<file path="config.mk">
export PLATFORM = asap7
export DESIGN_NAME = im_loader
export DESIGN_NICKNAME = d
export VERILOG_FILES = /design/src/rtl/im_loader.sv
export SDC_FILE = /design/constraint.sdc
export NUM_CORES = 1
export LEC_CHECK = 0
export BUFFER_PORTS_ARGS = -buffer_cell BUFx2_ASAP7_75t_R
export CORE_ASPECT_RATIO = 1.1
export CORE_MARGIN = 3
export CORE_UTILIZATION = 45
export CORNER = TC
export CTS_CLUSTER_DIAMETER = 50
export CTS_CLUSTER_SIZE = 8
export DETAILED_ROUTE_END_ITERATION = 8
export PLACE_DENSITY = 0.66
export REMOVE_ABC_BUFFERS = 1
export SLEW_MARGIN = 15
export SYNTH_ARGS = -nofsm -noshare
export SYNTH_HDL_FRONTEND = slang
export SYNTH_SLANG_ARGS = --single-unit
export TNS_END_PERCENT = 30
</file>
<file path="constraint.sdc">
# times in ps, capacitances in fF
create_clock -name clk -period 890 [get_ports clk]
set_input_delay 178 -clock clk [delete_from_list [all_inputs] [get_ports clk]]
set_output_delay 178 -clock clk [all_outputs]
set_load 5 [all_outputs]
</file>
<file path="src/rtl/im_loader.sv">
`default_nettype none
// ============================================================================
// Module      : im_loader
// Description : Instruction-memory writer. Takes a program image as a byte
//               stream (valid/ready), packs little-endian 32-bit words and
//               writes them to IM word slots 0..N-1, then verifies a trailing
//               XOR checksum. The CPU is held frozen until a good image has
//               been loaded.
//
//               Stream: LEN lo, LEN hi (N words), 4*N data bytes, checksum
//               (XOR of the data bytes only).
//
// Ports       : clk          system clock
//               reset        synchronous, active-low reset
//               start        one-cycle load request (IDLE/DONE/ERR only)
//               rx_valid     byte valid
//               rx_data      byte data
//               rx_ready     loader can accept a byte
//               im_we        IM write strobe, one cycle per word
//               im_waddr     IM word index being written
//               im_wdata     IM word being written
//               busy         load in progress
//               done         sticky: last load succeeded
//               err          sticky: last load failed
//               cpu_hold     freeze request to the fetch unit
//               load_end_pc  first PC past the loaded image
//
// Revision    : 1.0 - initial release
// ============================================================================
module im_loader #(
    parameter int          ADDR_W  = 12,
    parameter logic [31:0] BASE_PC = 32'h0000_3000
) (
    input  logic              clk,
    input  logic              reset,
    input  logic              start,
    input  logic              rx_valid,
    input  logic [7:0]        rx_data,
    output logic              rx_ready,
    output logic              im_we,
    output logic [ADDR_W-1:0] im_waddr,
    output logic [31:0]       im_wdata,
    output logic              busy,
    output logic              done,
    output logic              err,
    output logic              cpu_hold,
    output logic [31:0]       load_end_pc
);

    localparam int unsigned MAX_WORDS = 32'd1 << ADDR_W;

    typedef enum logic [2:0] {
        S_IDLE = 3'd0,
        S_LEN0 = 3'd1,
        S_LEN1 = 3'd2,
        S_DATA = 3'd3,
        S_CHK  = 3'd4,
        S_DONE = 3'd5,
        S_ERR  = 3'd6
    } state_t;

    state_t              r_state;
    logic [15:0]         r_len;        // word count N
    logic [ADDR_W:0]     r_word_idx;   // one extra bit so N = 2^ADDR_W is reachable
    logic [1:0]          r_byte_cnt;   // byte position inside the current word
    logic [23:0]         r_buf;        // lower three bytes of the word in flight
    logic [7:0]          r_chk;        // running XOR of data bytes

    logic                w_accept;
    logic [15:0]         w_len_full;
    logic [ADDR_W:0]     w_next_idx;

    // rx_ready is a pure decode of the state register.
    assign rx_ready   = (r_state == S_LEN0) || (r_state == S_LEN1) ||
                        (r_state == S_DATA) || (r_state == S_CHK);
    assign w_accept   = rx_valid && rx_ready;
    assign w_len_full = {rx_data, r_len[7:0]};
    assign w_next_idx = r_word_idx + 1'b1;

    always_ff @(posedge clk) begin
        if (!reset) begin
            r_state     <= S_IDLE;
            r_len       <= '0;
            r_word_idx  <= '0;
            r_byte_cnt  <= '0;
            r_buf       <= '0;
            r_chk       <= '0;
            im_we       <= 1'b0;
            im_waddr    <= '0;
            im_wdata    <= '0;
            busy        <= 1'b0;
            done        <= 1'b0;
            err         <= 1'b0;
            cpu_hold    <= 1'b1;
            load_end_pc <= BASE_PC;
        end else begin
            // Write strobe lasts exactly one cycle after the 4th byte.
            im_we <= 1'b0;

            case (r_state)
                S_IDLE, S_DONE, S_ERR: begin
                    if (start) begin
                        r_state    <= S_LEN0;
                        r_word_idx <= '0;
                        r_byte_cnt <= '0;
                        r_chk      <= '0;
                        done       <= 1'b0;
                        err        <= 1'b0;
                        busy       <= 1'b1;
                        cpu_hold   <= 1'b1;
                    end
                end

                S_LEN0: begin
                    if (w_accept) begin
                        r_len[7:0] <= rx_data;
                        r_state    <= S_LEN1;
                    end
                end

                S_LEN1: begin
                    if (w_accept) begin
                        r_len[15:8] <= rx_data;
                        if (32'(w_len_full) > MAX_WORDS) begin
                            r_state <= S_ERR;
                            err     <= 1'b1;
                            busy    <= 1'b0;
                        end else if (w_len_full == 16'd0) begin
                            r_state <= S_CHK;
                        end else begin
                            r_state <= S_DATA;
                        end
                    end
                end

                S_DATA: begin
                    if (w_accept) begin
                        r_chk      <= r_chk ^ rx_data;
                        r_byte_cnt <= r_byte_cnt + 2'd1;
                        case (r_byte_cnt)
                            2'd0: r_buf[7:0]   <= rx_data;
                            2'd1: r_buf[15:8]  <= rx_data;
                            2'd2: r_buf[23:16] <= rx_data;
                            default: begin
                                im_we      <= 1'b1;
                                im_waddr   <= r_word_idx[ADDR_W-1:0];
                                im_wdata   <= {rx_data, r_buf};
                                r_word_idx <= w_next_idx;
                                // N was bounded to 2^ADDR_W, so its low
                                // ADDR_W+1 bits hold it exactly.
                                if (w_next_idx == r_len[ADDR_W:0]) begin
                                    r_state <= S_CHK;
                                end
                            end
                        endcase
                    end
                end

                S_CHK: begin
                    if (w_accept) begin
                        busy <= 1'b0;
                        if (rx_data == r_chk) begin
                            r_state     <= S_DONE;
                            done        <= 1'b1;
                            cpu_hold    <= 1'b0;
                            load_end_pc <= BASE_PC + (32'(r_len) << 2);
                        end else begin
                            r_state <= S_ERR;
                            err     <= 1'b1;
                        end
                    end
                end

                default: begin
                    r_state <= S_IDLE;
                end
            endcase
        end
    end

endmodule
`default_nettype wire

</file>
Word level (Yosys, flattened, before mapping). Index checks and enable logic that the tools add are counted.

Input port bits: 12. Output and inout bits: 82. Register bits after elaboration: 147.

Mux-type cells: 39. Reduce and logical (&&, ||, !) cells: 26. $lt $le $gt $ge: 1. Bitwise gates (word level): 2. Equality and inequality tests: 20. $add $sub $neg: 3.

Operators by type and width (number): $mux 13 (3); $mux 3 (9); $pmux 13 s2 (1); $reduce_and 3->1 (7); $add 14x18->19 const A (1); $gt 16x13->1 const B (1); $logic_not 16->1 (1); $mux 8 (2); $pmux 8 s2 (1); $pmux 3 s5 (1); $mux 1 (14); $ne 2x2->1 const B (7); $add 13x1->13 const B (1); $eq 13x13->1 (1); $eq 3x3->1 const B (3); $eq 8x8->1 (1); $reduce_and 4->1 (2); $xor 8x8->8 (1); $reduce_and 7->1 (1); $eq 3x2->1 const B (2); $mux 2 (3); $ne 2x1->1 const B (3); $pmux 1 s3 (2); $reduce_and 6->1 (1); other kinds (16) (22).

Logic depth before layout (Yosys ltp). Gate-level depths: netlist of the first run.

Depth after elaboration: 7. Depth in mapped cells: 10.

Worst setup path before layout of the first run. No wires, ideal clock.

Path type: input -> register. Start point: input rx_data[6]. End point: register load_end_pc[16]. Data required time: 872.7 ps. Arrival: 411.1 ps. Stages on the path: 8. Setup time: 17.3 ps. Path slack: 461.6 ps. Cell sequence: BUFx2 XOR2x2 AND4x1 AND3x1 BUFx2 AND4x1 AO21x1 AND2x2.

Cells in the longest elaborated chain, start to end: 2.

RTL lines: from (decl) (line 38) `input logic [7:0] rx_data,`; $eq 8x8->1 (line 162) `if (rx_data == r_chk) begin`; $reduce_and 3->1 (no source line); to (signal assigned) (line 166) `load_end_pc <= BASE_PC + (32'(r_len) << 2);`; to (decl) (line 47) `output logic [31:0] load_end_pc`.

No other way between the ends. A chain may end at the register's enable or synchronous reset.

Final worst setup path of the first run.
Start point: input rx_valid. End point: register r_word_idx[4].

Cells in the longest elaborated chain, start to end: 3.

RTL lines: from (decl) (line 37) `input logic rx_valid,`; $logic_and 1x1->1 (line 76) `assign w_accept = rx_valid && rx_ready;`; $ne 2x2->1 (no source line); $reduce_and 4->1 (no source line); to (signal assigned) (line 148) `r_word_idx <= w_next_idx;`; to (decl) (line 64) `logic [ADDR_W:0] r_word_idx;`.

No other way between the ends.

==> results.md, run 1 <==
* Status: complete, no violations
* DRT M2 WL at about 750 um
* Xor and xnor fraction of the mapped netlist area at 6.47%
* Fin crit share at between 60% and 70%
* DRT Wirelength at about 2000 um
* Max_cap viols at 0
* DRT iter0 DRCs at 197
* Clk root buf: BUFx4
* Depth of the CTS H-tree at 4
* CP Max Fanout at 28
* Die H at 21.0 um
* Synth area leaders: DFFHQNx1 (42%), OA211x2 (13%), NAND2x1 (8.0%), INVx1 (5.3%), BUFx2 (4.7%)
* Worst Tran Pin Value at approximately 210 ps
* Die ar. at between 400 and 500 um^2
* Slowest stage cell on the critical path: AND3x1
* Hold buffers post-CTS at 0
* # Post-CTS Setup Buffers at 0
* Worst EP required at between 900 and 1000 ps
* Synthesized area at 92.2 um^2
* Crit path kind: input port to register
* Critical path, cell by cell: BUFx2 -> AND4x1 -> AND3x1 -> NAND2x2 -> INVx2 -> AO221x1 -> OA21x2
* Final Skew at 5.84 ps
* Routed wl M4 at between 150 and 200 um
* Pwr Density at approximately 5000 mW/mm^2
* Vias at 6323
* Count leader, synth: DFFHQNx1
* Site Rows at 54
* Switch share at about 29%
* Via-to-Cell Ratio at 7.17
* Initial core utilization at a little under half
* CTS clk-pin slew, worst paths at around 15 ps
* Final Max Tran Viols at 0
* VDD IR max at approximately 1400 uV
* Sequential share of power at between 40% and 50%
* Main combinational cell family by area after synthesis: compound AO/OA/AOI/OAI gates
* Synth-to-layout area growth at 10.9%
* Clock power share at 36.4%
* Post-DRT Antenna Nets at 0
* Leakage at approximately 100 nW
* First-pass GRT wire length at 3060 um
* Hold Vio Cnt, Final at 0
* Hold_sp: im_waddr[0]
* Yosys top cell area share at between 40% and 50%
* Post-Synthesis Cells at just over 700
* Max Freq at ~1900 MHz
* Endpoints failing setup at 0
* Ys Warns at 1
* Post-CTS Resized at 0
* Antenna diode count at 0
* # DRC at 0
* Share of cells above drive strength 1 at between 30% and 40%
* Clock latency on the worst-skew pair at between 80 and 90 ps
* Critical Path Max Stage Delay at 120 ps
* WL M3 at between 900 and 1000 um
* Core ar. at roughly 200 um^2
* Register area share after synthesis at a little over two fifths
* Vias in the first global route at around 5700
* PortBufs at 78
* GRT overflow at 0
* FFs w/ async S/R, synth at 0%
* Critical Path Start: rx_valid
* Reg2reg start: r_state[1]
* GRT Total Usage at ~5.8%
* Nets@finish at roughly 770
* CTS tree: done
* Worst path bufs/invs at 2
* Post-synthesis simple-gate area fraction at approximately 16%
* Flops & latches, synth at 132
* Adder-Cell Fraction of Synth Area at 0%
* Drt pass-1 iters at 4
* RSZ-0062 raised after global routing: false
* Placed wire-length estimate at ~1400 um
* Largest net degree at the start of global routing at 74
* Worst hold path type: register to register
* Post-synth top area cell: DFFHQNx1
* DR WL/cell at roughly 2.3 um
* Synth top cells by count: DFFHQNx1 (132), INVx1 (112), OA211x2 (99), NAND2x1 (84), BUFx2 (60)
* Syn avg cell area at ~0.13 um^2
* Main synth FF type: DFFHQNx1
* Worst path arrival time at ~600 ps
* CTS Sinks at 132
* Crit path capture type: register
* P_sw at approximately 0.00015 W
* Post-route core utilization at between 50% and 60%
* Compound-Gate Fraction of Synth Area at between 20% and 30%
* Internal Power at 0.000370 W
* Clk buf depth at 2
* Min Tclk post-route at ~540 ps
* CP top delay family: simple AND/OR/NAND/NOR gates
* Die width at just under 20 um
* GP Congestion at around 0.52
* Setup TNS at 0 ps
* Distinct cells, synth at 35
* Combinational Power Share at approximately 23%
* Fin worst setup slack at around 350 ps
* Place WS at 280 ps
* Ports at 94
* Slew HR at around a third
* Critical Path Start Type: input port
* Num CTS Buffers at 17
metrics by stage:
stage	total power [W]	cells	hold slack, ps	cell area (um^2)
after global placement	0.000334	850	58.9	96.7
final	0.000519	882	59.7	102
after global routing	0.000533	882	63.9	102
after floorplan	0.000313	661	56.3	87.6
after CTS	0.000521	882	59.7	102
after detailed placement	0.000335	850	59.7	96.7
cell families (layout without fill, tap and decap cells):
| group | after synthesis | count (layout) |
|---|---|---|
| AOI/OAI and AO/OA | 199 | 199 |
| xor gates and xnor gates | 37 | 37 |
| buffers and inverters | 181 | 226 |
| DFF | 132 | 132 |
| other | 1 | 15 |
| and+or+nand+nor | 165 | 165 |
layer usage:
metal  vias to the layer above  part of all wire [%]  GRT usage, %
M1                        2471                     -             -
M2                        3437                    38          11.8
M3                         330                    48          11.7
M4                          85                   9.0          2.47
M5                           0                   5.3          2.27
M6                           0                     0             0
M7                           -                     0             0
power groups by stage:
stage | clock (W) | combinational (W) | sequential, W
after floorplan | 0 | 0.0000994 | 0.000214
after global placement | 0 | 0.000117 | 0.000216
after detailed placement | 0 | 0.000118 | 0.000217
after CTS | 0.000191 | 0.000119 | 0.000211
after global routing | 0.000197 | 0.000124 | 0.000212
final | 0.000189 | 0.000119 | 0.000211
worst paths after layout:
| check | end | slack [ps] | depth (start not counted) |
|---|---|---|---|
| min reg2reg | im_waddr[0] | 60 | 1 |
| min | im_waddr[0] | 60 | 1 |
| max reg2reg | r_word_idx[4] | 373 | 7 |
| max | r_word_idx[4] | 353 | 7 |
worst register-to-register path, stage delays in order (launching register included):
cell and delay, ps:
DFFHQNx1 103, INVx1 46, AND4x1 78, AND3x1 123, NAND2x2 54, INVx2 43, AO221x1 33, OA21x2 22
state kept, by name, summed over array words and instances, names as in the netlist, 2 cells and up:
register and cells:
im_waddr 12, im_wdata 32, load_end_pc 17, r_buf 24, r_byte_cnt 2, r_chk 8
r_len 16, r_state 3, r_word_idx 13
cells in the final DEF (no fill, tap or decap), types with 9 or more instances in the layout:
cell,count
DFFHQNx1,132
INVx1,112
OA211x2,99
NAND2x1,84
BUFx2,78
AO21x1,45
XNOR2x2,20
AND3x1,20
BUFx10,17
AND2x2,15
XOR2x2,15
TIELOx1,15
AO32x1,14
OR3x1,11
OAI21x1,11
AND4x1,9
OA21x2,9
area by class of cell:
cell class / instances / area [um^2]
fillers: 1022 / 96.2
multi-input cells: 401 / 43.4
flip-flops and latches: 132 / 38.5
repair buffers: 81 / 6.02
inverters: 113 / 4.96
clock buffers: 23 / 4.75
well taps: 108 / 3.15
clock inverters: 9 / 0.744
tie cells: 15 / 0.656
Note: power is estimated with default switching activity, not from simulation.
==> inputs of run 2 (changes only) <==
==> constraint.sdc (replaced) <==
# times in ps, capacitances in fF
create_clock -name clk -period 512 [get_ports clk]
set_input_delay 102.4 -clock clk [delete_from_list [all_inputs] [get_ports clk]]
set_output_delay 102.4 -clock clk [all_outputs]
set_load 5 [all_outputs]
==> results.md, run 2 (synthesis results as in run 1) <==
* Status: complete, no violations
* GRT overflow at 0 (unchanged)
* Site Rows at 54 (unchanged)
* Clk buf depth at 2 (unchanged)
* Fin crit share at 78.5%
* Worst path arrival time at 471 ps (-130 ps)
* Num CTS Buffers at 17 (unchanged)
* CTS clk-pin slew, worst paths at 15 ps (about the same)
* Drt pass-1 iters at 4 (unchanged)
* Synth-to-layout area growth at 12.9%
* Clk root buf: BUFx4
* Max_cap viols at 0 (unchanged)
* DRT iter0 DRCs at 144 (-27%)
* Worst Tran Pin Value at 283 ps (+69.7 ps)
* CTS Sinks at 132 (unchanged)
* Slowest stage cell on the critical path: DFFHQNx1
* Worst hold path cell count at 1 (unchanged)
* Critical Path Max Stage Delay at 72 ps (-47 ps)
* Critical path, cell by cell: INVx1 -> AND4x1 -> AND3x1 -> BUFx6f -> AND2x2 -> AO21x1 -> AND2x2
* Leakage at 104 nW (+3.2%)
* Largest Register: im_wdata
* GP Congestion at 0.538 (+2.6%)
* GRT Total Usage at 5.74% (-0.048 points)
* Hold Vio Cnt, Final at 0 (unchanged)
* Most frequent cells in the layout: DFFHQNx1 (132), INVx1 (112), OA211x2 (99)
* Final Skew at 5.45 ps (-0.387 ps)
* Crit path kind: register to register
* Worst EP required at 581 ps (-373 ps)
* CTS tree: done
* Power Total at 0.000986 W (+90%)
* Min Tclk post-route at roughly 400 ps
* Placed wire-length estimate at 1450 um (+0.28%)
* Worst hold path type: register to register
* RSZ-0062 raised after global routing: false
* Core ar. at 198 um^2 (unchanged)
* Initial core utilization at 46.5% (unchanged)
* Hold buffers post-CTS at 0 (unchanged)
* Largest regs: im_wdata: 32 flops, r_buf: 24 flops, load_end_pc: 17 flops
* Die width at 19.6 um (unchanged)
* Endpoints failing setup at 0 (unchanged)
* Crit path capture type: register
* CP top delay family: simple AND/OR/NAND/NOR gates
* R2r worst-path depth at 7 (unchanged)
* VDD IR max at 3170 uV (+120%)
* Clock latency on the worst-skew pair at 84 ps (about the same)
* First-pass GRT wire length at 3010 um (-1.4%)
* Post-Layout Cell Count at 884 (+0.23%)
* Max FFs per register at 32 (unchanged)
* Critical Path Start Type: register
* Pwr Density at 9480 mW/mm^2 (+87%)
* Final Max Tran Viols at 0 (unchanged)
* Post-CTS Resized at 0 (unchanged)
* CP Depth at 7 (unchanged)
* Nets@finish at 776 (+0.39%)
* Share of cells above drive strength 1 at 37.0% (+0.16 points)
* Die ar. at 413 um^2 (unchanged)
* Vias in the first global route at 5643 (-1.4%)
* Filler cells at 1002 (-2.0%)
* Depth of the CTS H-tree at 4 (unchanged)
* # Post-CTS Setup Buffers at 0 (unchanged)
* Ports at 94 (unchanged)
* Max Freq at 2490 MHz
* Worst path bufs/invs at 2 (unchanged)
* Largest net degree at the start of global routing at 92 (+24%)
* Antenna diode count at 0 (unchanged)
* Post-DRT Antenna Nets at 0 (unchanged)
* Placed cells at 853 (+0.35%)
* Commonest non-fill, non-tap cell in the layout: DFFHQNx1
* CP Max Fanout at 85 (+200%)
* DR WL/cell at 2.25 um (-0.63%)
* Via-to-Cell Ratio at 7.02 (-2.0%)
* Slew HR at 11.5% (-22 points)
* DRT Wirelength at 1990 um (-0.40%)
* Worst path most repeated cell: AND2x2
* Die H at 21.0 um (unchanged)
* PortBufs at 78 (unchanged)
* # DRC at 0 (unchanged)
* Vias at 6208 (-1.8%)
==> run 2: cell types whose count changed in the layout (fill, tap and decap cells not counted), sizes merged <==
cell	change
BUF	+7
INV	-5
==> run 2: path summary, 6_finish.rpt <==
| path | slack (ps) | to | from |
|---|---|---|---|
| max reg2reg | 110 | r_word_idx[0] | r_state[0] |
| max | 110 | r_word_idx[0] | r_state[0] |
| min | 61 | im_waddr[0] | im_waddr[0] |
| min reg2reg | 61 | im_waddr[0] | im_waddr[0] |
==> run 2: power breakdown <==
part / switching (W) / leakage [nW] / total [W] / internal, W
clock network: 0.000130 / 10.6 / 0.000410 / 0.000280
logic: 0.000109 / 64.1 / 0.000213 / 0.000104
registers: 0.0000226 / 28.9 / 0.000363 / 0.000340
==> run 2: worst register-to-register path: cells and delay by family (launching register included) <==
family                 cells  stage delay, ps
DFF                        1              72
and+or+nand+nor            4             220
AOI/OAI and AO/OA          1              17
buffers and inverters      2              78
==> run 2: cell type report <==
| class | instances | area [um^2] | area share, % |
|---|---|---|---|
| multi-input cells | 401 | 43.4 | 41.8 |
| flip-flops and latches | 132 | 38.5 | 37.0 |
| clock buffers | 27 | 6.63 | 6.38 |
| repair buffers | 84 | 6.34 | 6.10 |
| inverters | 113 | 4.96 | 4.77 |
| well taps | 108 | 3.15 | 3.03 |
| tie cells | 15 | 0.656 | 0.631 |
| clock inverters | 4 | 0.350 | 0.336 |
==> run 2: routing by layer <==
layer / track usage (%) / part of all wire [%] / wire, um / vias up
M3: 11.7 / 49 / 972 / 314
M2: 11.6 / 37 / 741 / 3345
M5: 2.25 / 5.2 / 104 / 0
M1: - / - / - / 2475
M4: 2.35 / 8.8 / 175 / 74
M6: 0 / 0 / 0 / 0
M7: 0 / 0 / 0 / -
==> run 2: through the flow <==
step	hold WS, ps	setup TNS (ps)	area, um^2	utilization (%)	setup slack, ps
after floorplan	56.3	-5094	87.6	-	-153
after global placement	59.3	0	97.0	48.9	121
after detailed placement	59.0	0	97.0	48.9	120
after CTS	61.5	0	104	52.4	130
after global routing	58.4	0	104	52.4	113
final	61.4	0	104	52.4	110
==> inputs of run 3 (changes only) <==
--- a/config.mk
+++ b/config.mk
@@ -13,7 +13,7 @@
 export CTS_CLUSTER_DIAMETER = 50
 export CTS_CLUSTER_SIZE = 8
 export DETAILED_ROUTE_END_ITERATION = 8
-export PLACE_DENSITY = 0.66
+export PLACE_DENSITY = 0.69
 export REMOVE_ABC_BUFFERS = 1
 export SLEW_MARGIN = 15
 export SYNTH_ARGS = -nofsm -noshare
==> constraint.sdc (replaced) <==
# times in ps, capacitances in fF
create_clock -name clk -period 350 [get_ports clk]
set_input_delay 70 -clock clk [delete_from_list [all_inputs] [get_ports clk]]
set_output_delay 70 -clock clk [all_outputs]
set_load 5 [all_outputs]
==> results.md, run 3 (synthesis results as in run 1) <==
* Worst hold path type: input port to register
* Drt pass-1 iters at 4 (unchanged)
* CTS tree: done
* Min Tclk post-route at 344 ps (-57.7 ps)
* Switch share at 26.4% (-0.11 points)
* GP Congestion at 0.571 (+6.2%)
* Place WS at 8.71 ps (-111 ps)
* Die H at 21.0 um (unchanged)
* P_sw at 0.000373 W (+43%)
* Initial core utilization at 46.5% (unchanged)
* Critical path, cell by cell: OR5x1 -> OR3x1 -> XNOR2x1 -> OR5x1 -> OA31x2 -> OA211x2
* Crit path kind: register to register
* Crit path capture type: register
* Die width at 19.6 um (unchanged)
* Internal Power at 0.00104 W (+44%)
* Vias at 6446 (+3.8%)
* CTS clk-pin slew, worst paths at 14 ps (about the same)
* Clk root buf: BUFx4
* Hold Vio Cnt, Final at 0 (unchanged)
* CP Max Fanout at 10 (-88%)
* VDD IR max at 4950 uV (+56%)
* WL M3 at 1010 um (+4.0%)
* Fin crit share at 98.3% (+20 points)
* Slew HR at 57.5% (+46 points)
* Fin worst setup slack at 5.82 ps (-104 ps)
* Max_cap viols at 0 (unchanged)
* Most frequent cells in the layout: DFFHQNx1 (131), INVx1 (112), OA211x2 (99)
* Leakage at 107 nW (+3.7%)
* Largest regs: im_wdata: 32 flops, r_buf: 24 flops, load_end_pc: 17 flops
* Via-to-Cell Ratio at 7.05 (+0.43%)
* DRT Wirelength at 2050 um (+3.0%)
* Hold buffers post-CTS at 0 (unchanged)
* Critical Path Max Stage Delay at 82 ps (+10 ps)
* Endpoints failing setup at 0 (unchanged)
* Status: complete, no violations
* DRT iter0 DRCs at 166 (+15%)
* Antenna diode count at 0 (unchanged)
* Sequential share of power at 37.2% (+0.4 points)
* Worst path arrival time at 423 ps (-48 ps)
* Depth of the CTS H-tree at 4 (unchanged)
* Hold WS at 36.2 ps (-25.2 ps)
* RSZ-0062 raised after global routing: false
* Num CTS Buffers at 17 (unchanged)
* Share of cells above drive strength 1 at 39.5% (+2.5 points)
* Vias in the first global route at 6000 (+6.3%)
* CTS Sinks at 132 (unchanged)
* GRT overflow at 0 (unchanged)
* Power Total at 0.00142 W (+44%)
* CP top delay family: simple AND/OR/NAND/NOR gates
* Nets@finish at 806 (+3.9%)
* Clock power share at 39.3% (-2.3 points)
* Combinational Power Share at 23.5% (+1.9 points)
* Post-DRT Antenna Nets at 0 (unchanged)
* PortBufs at 78 (unchanged)
* Die ar. at 413 um^2 (unchanged)
* Worst path bufs/invs at 0 (-2)
* Routed wl M4 at 195 um (+11%)
* Synth-to-layout area growth at 15.2%
* # DRC at 0 (unchanged)
* Final Max Tran Viols at 0 (unchanged)
* First-pass GRT wire length at 3140 um (+4.1%)
* Worst Tran Pin Value at 136 ps (-147 ps)
* Placed wire-length estimate at 1530 um (+6.1%)
* Largest Register: im_wdata
* Max FFs per register at 32 (unchanged)
* Clock latency on the worst-skew pair at 88 ps (+4 ps)
* Setup TNS at 0 ps (unchanged)
* Final Skew at 8.50 ps (+3.05 ps)
* DR WL/cell at 2.24 um (-0.42%)
* Critical Path Start Type: register
* Pwr Density at 13300 mW/mm^2 (+41%)
* DRT M2 WL at 743 um (+0.27%)
* Commonest non-fill, non-tap cell in the layout: DFFHQNx1
* Site Rows at 54 (unchanged)
* Worst EP required at 428 ps (-152 ps)
* Largest net degree at the start of global routing at 52 (-43%)
* Max Freq at 2910 MHz (+17%)
* Clk buf depth at 2 (unchanged)
* Core ar. at 198 um^2 (unchanged)
* Slowest stage cell on the critical path: OR5x1
* Ports at 94 (unchanged)
* GRT Total Usage at 5.95% (+0.21 points)
* Worst path most repeated cell: OR5x1
[run 3: cell types whose count changed in the layout (fill, tap and decap cells not counted)]
cell / before / now
BUFx10: 18 / 23
INVx5: 2 / 0
DFFHQNx2: 0 / 1
BUFx4f: 2 / 1
INVx3: 2 / 1
BUFx3: 5 / 35
BUFx2: 77 / 79
BUFx24: 6 / 3
DFFHQNx1: 132 / 131
[run 3: final timing paths]
path / start / to / slack (ps) / cells after the start
hold reg to reg: im_waddr[0] / im_waddr[0] / 59 / 1
hold / removal: reset / load_end_pc[13] / 36 / 2
setup reg to reg: r_word_idx[4] / r_state[1] / 6 / 6
setup / recovery: r_word_idx[4] / r_state[1] / 6 / 6
[run 3: worst reg2reg max path: cells and delay by family, from the launching register on]
kind / cells / stage delay (ps)
AND/OR/NAND/NOR: 3 / 191
AO/OA/AOI/OAI: 2 / 67
flip-flops: 1 / 54
XOR/XNOR: 1 / 27
[run 3: area by class of cell]
| cell class | instances | area (um^2) |
|---|---|---|
| well taps | 108 | 3.15 |
| tie cells | 15 | 0.656 |
| fillers | 1031 | 92.3 |
| repair buffers | 114 | 8.97 |
| clock inverters | 1 | 0.0729 |
| clock buffers | 30 | 6.37 |
| inverters | 113 | 4.96 |
| flip-flops and latches | 132 | 38.5 |
| multi-input cells | 401 | 43.4 |
[run 3: power by group through the flow]
stage	logic (W)	registers, W	clock network, W
after floorplan	0.000253	0.000544	0
after global placement	0.000317	0.000541	0
after detailed placement	0.000320	0.000541	0
after CTS	0.000322	0.000528	0.000561
after global routing	0.000345	0.000528	0.000575
final	0.000333	0.000527	0.000556
[run 3: timing repair]
| action | in CTS | in global routing |
|---|---|---|
| endpoints found under the setup margin | 0 | 10 |
| gates resized for setup | 0 | 1 |
| setup buffers | 0 | 4 |
[run 3: stage by stage]
stage / std cells / area (um^2) / util [%]
floorplan: 661 / 87.6 / -
global placement: 879 / 99.3 / 50.1
detailed placement: 879 / 99.3 / 50.1
CTS: 910 / 106 / 53.3
global route: 914 / 106 / 53.5
finish: 914 / 106 / 53.5
[run 3: metal layers]
layer / vias to the layer above / GRT usage [%] / part of all wire [%]
M7: - / 0 / 0
M6: 0 / 0 / 0
M5: 2 / 2.27 / 4.9
M4: 92 / 2.60 / 9.5
M3: 350 / 12.1 / 49
M2: 3467 / 11.9 / 36
M1: 2535 / - / -
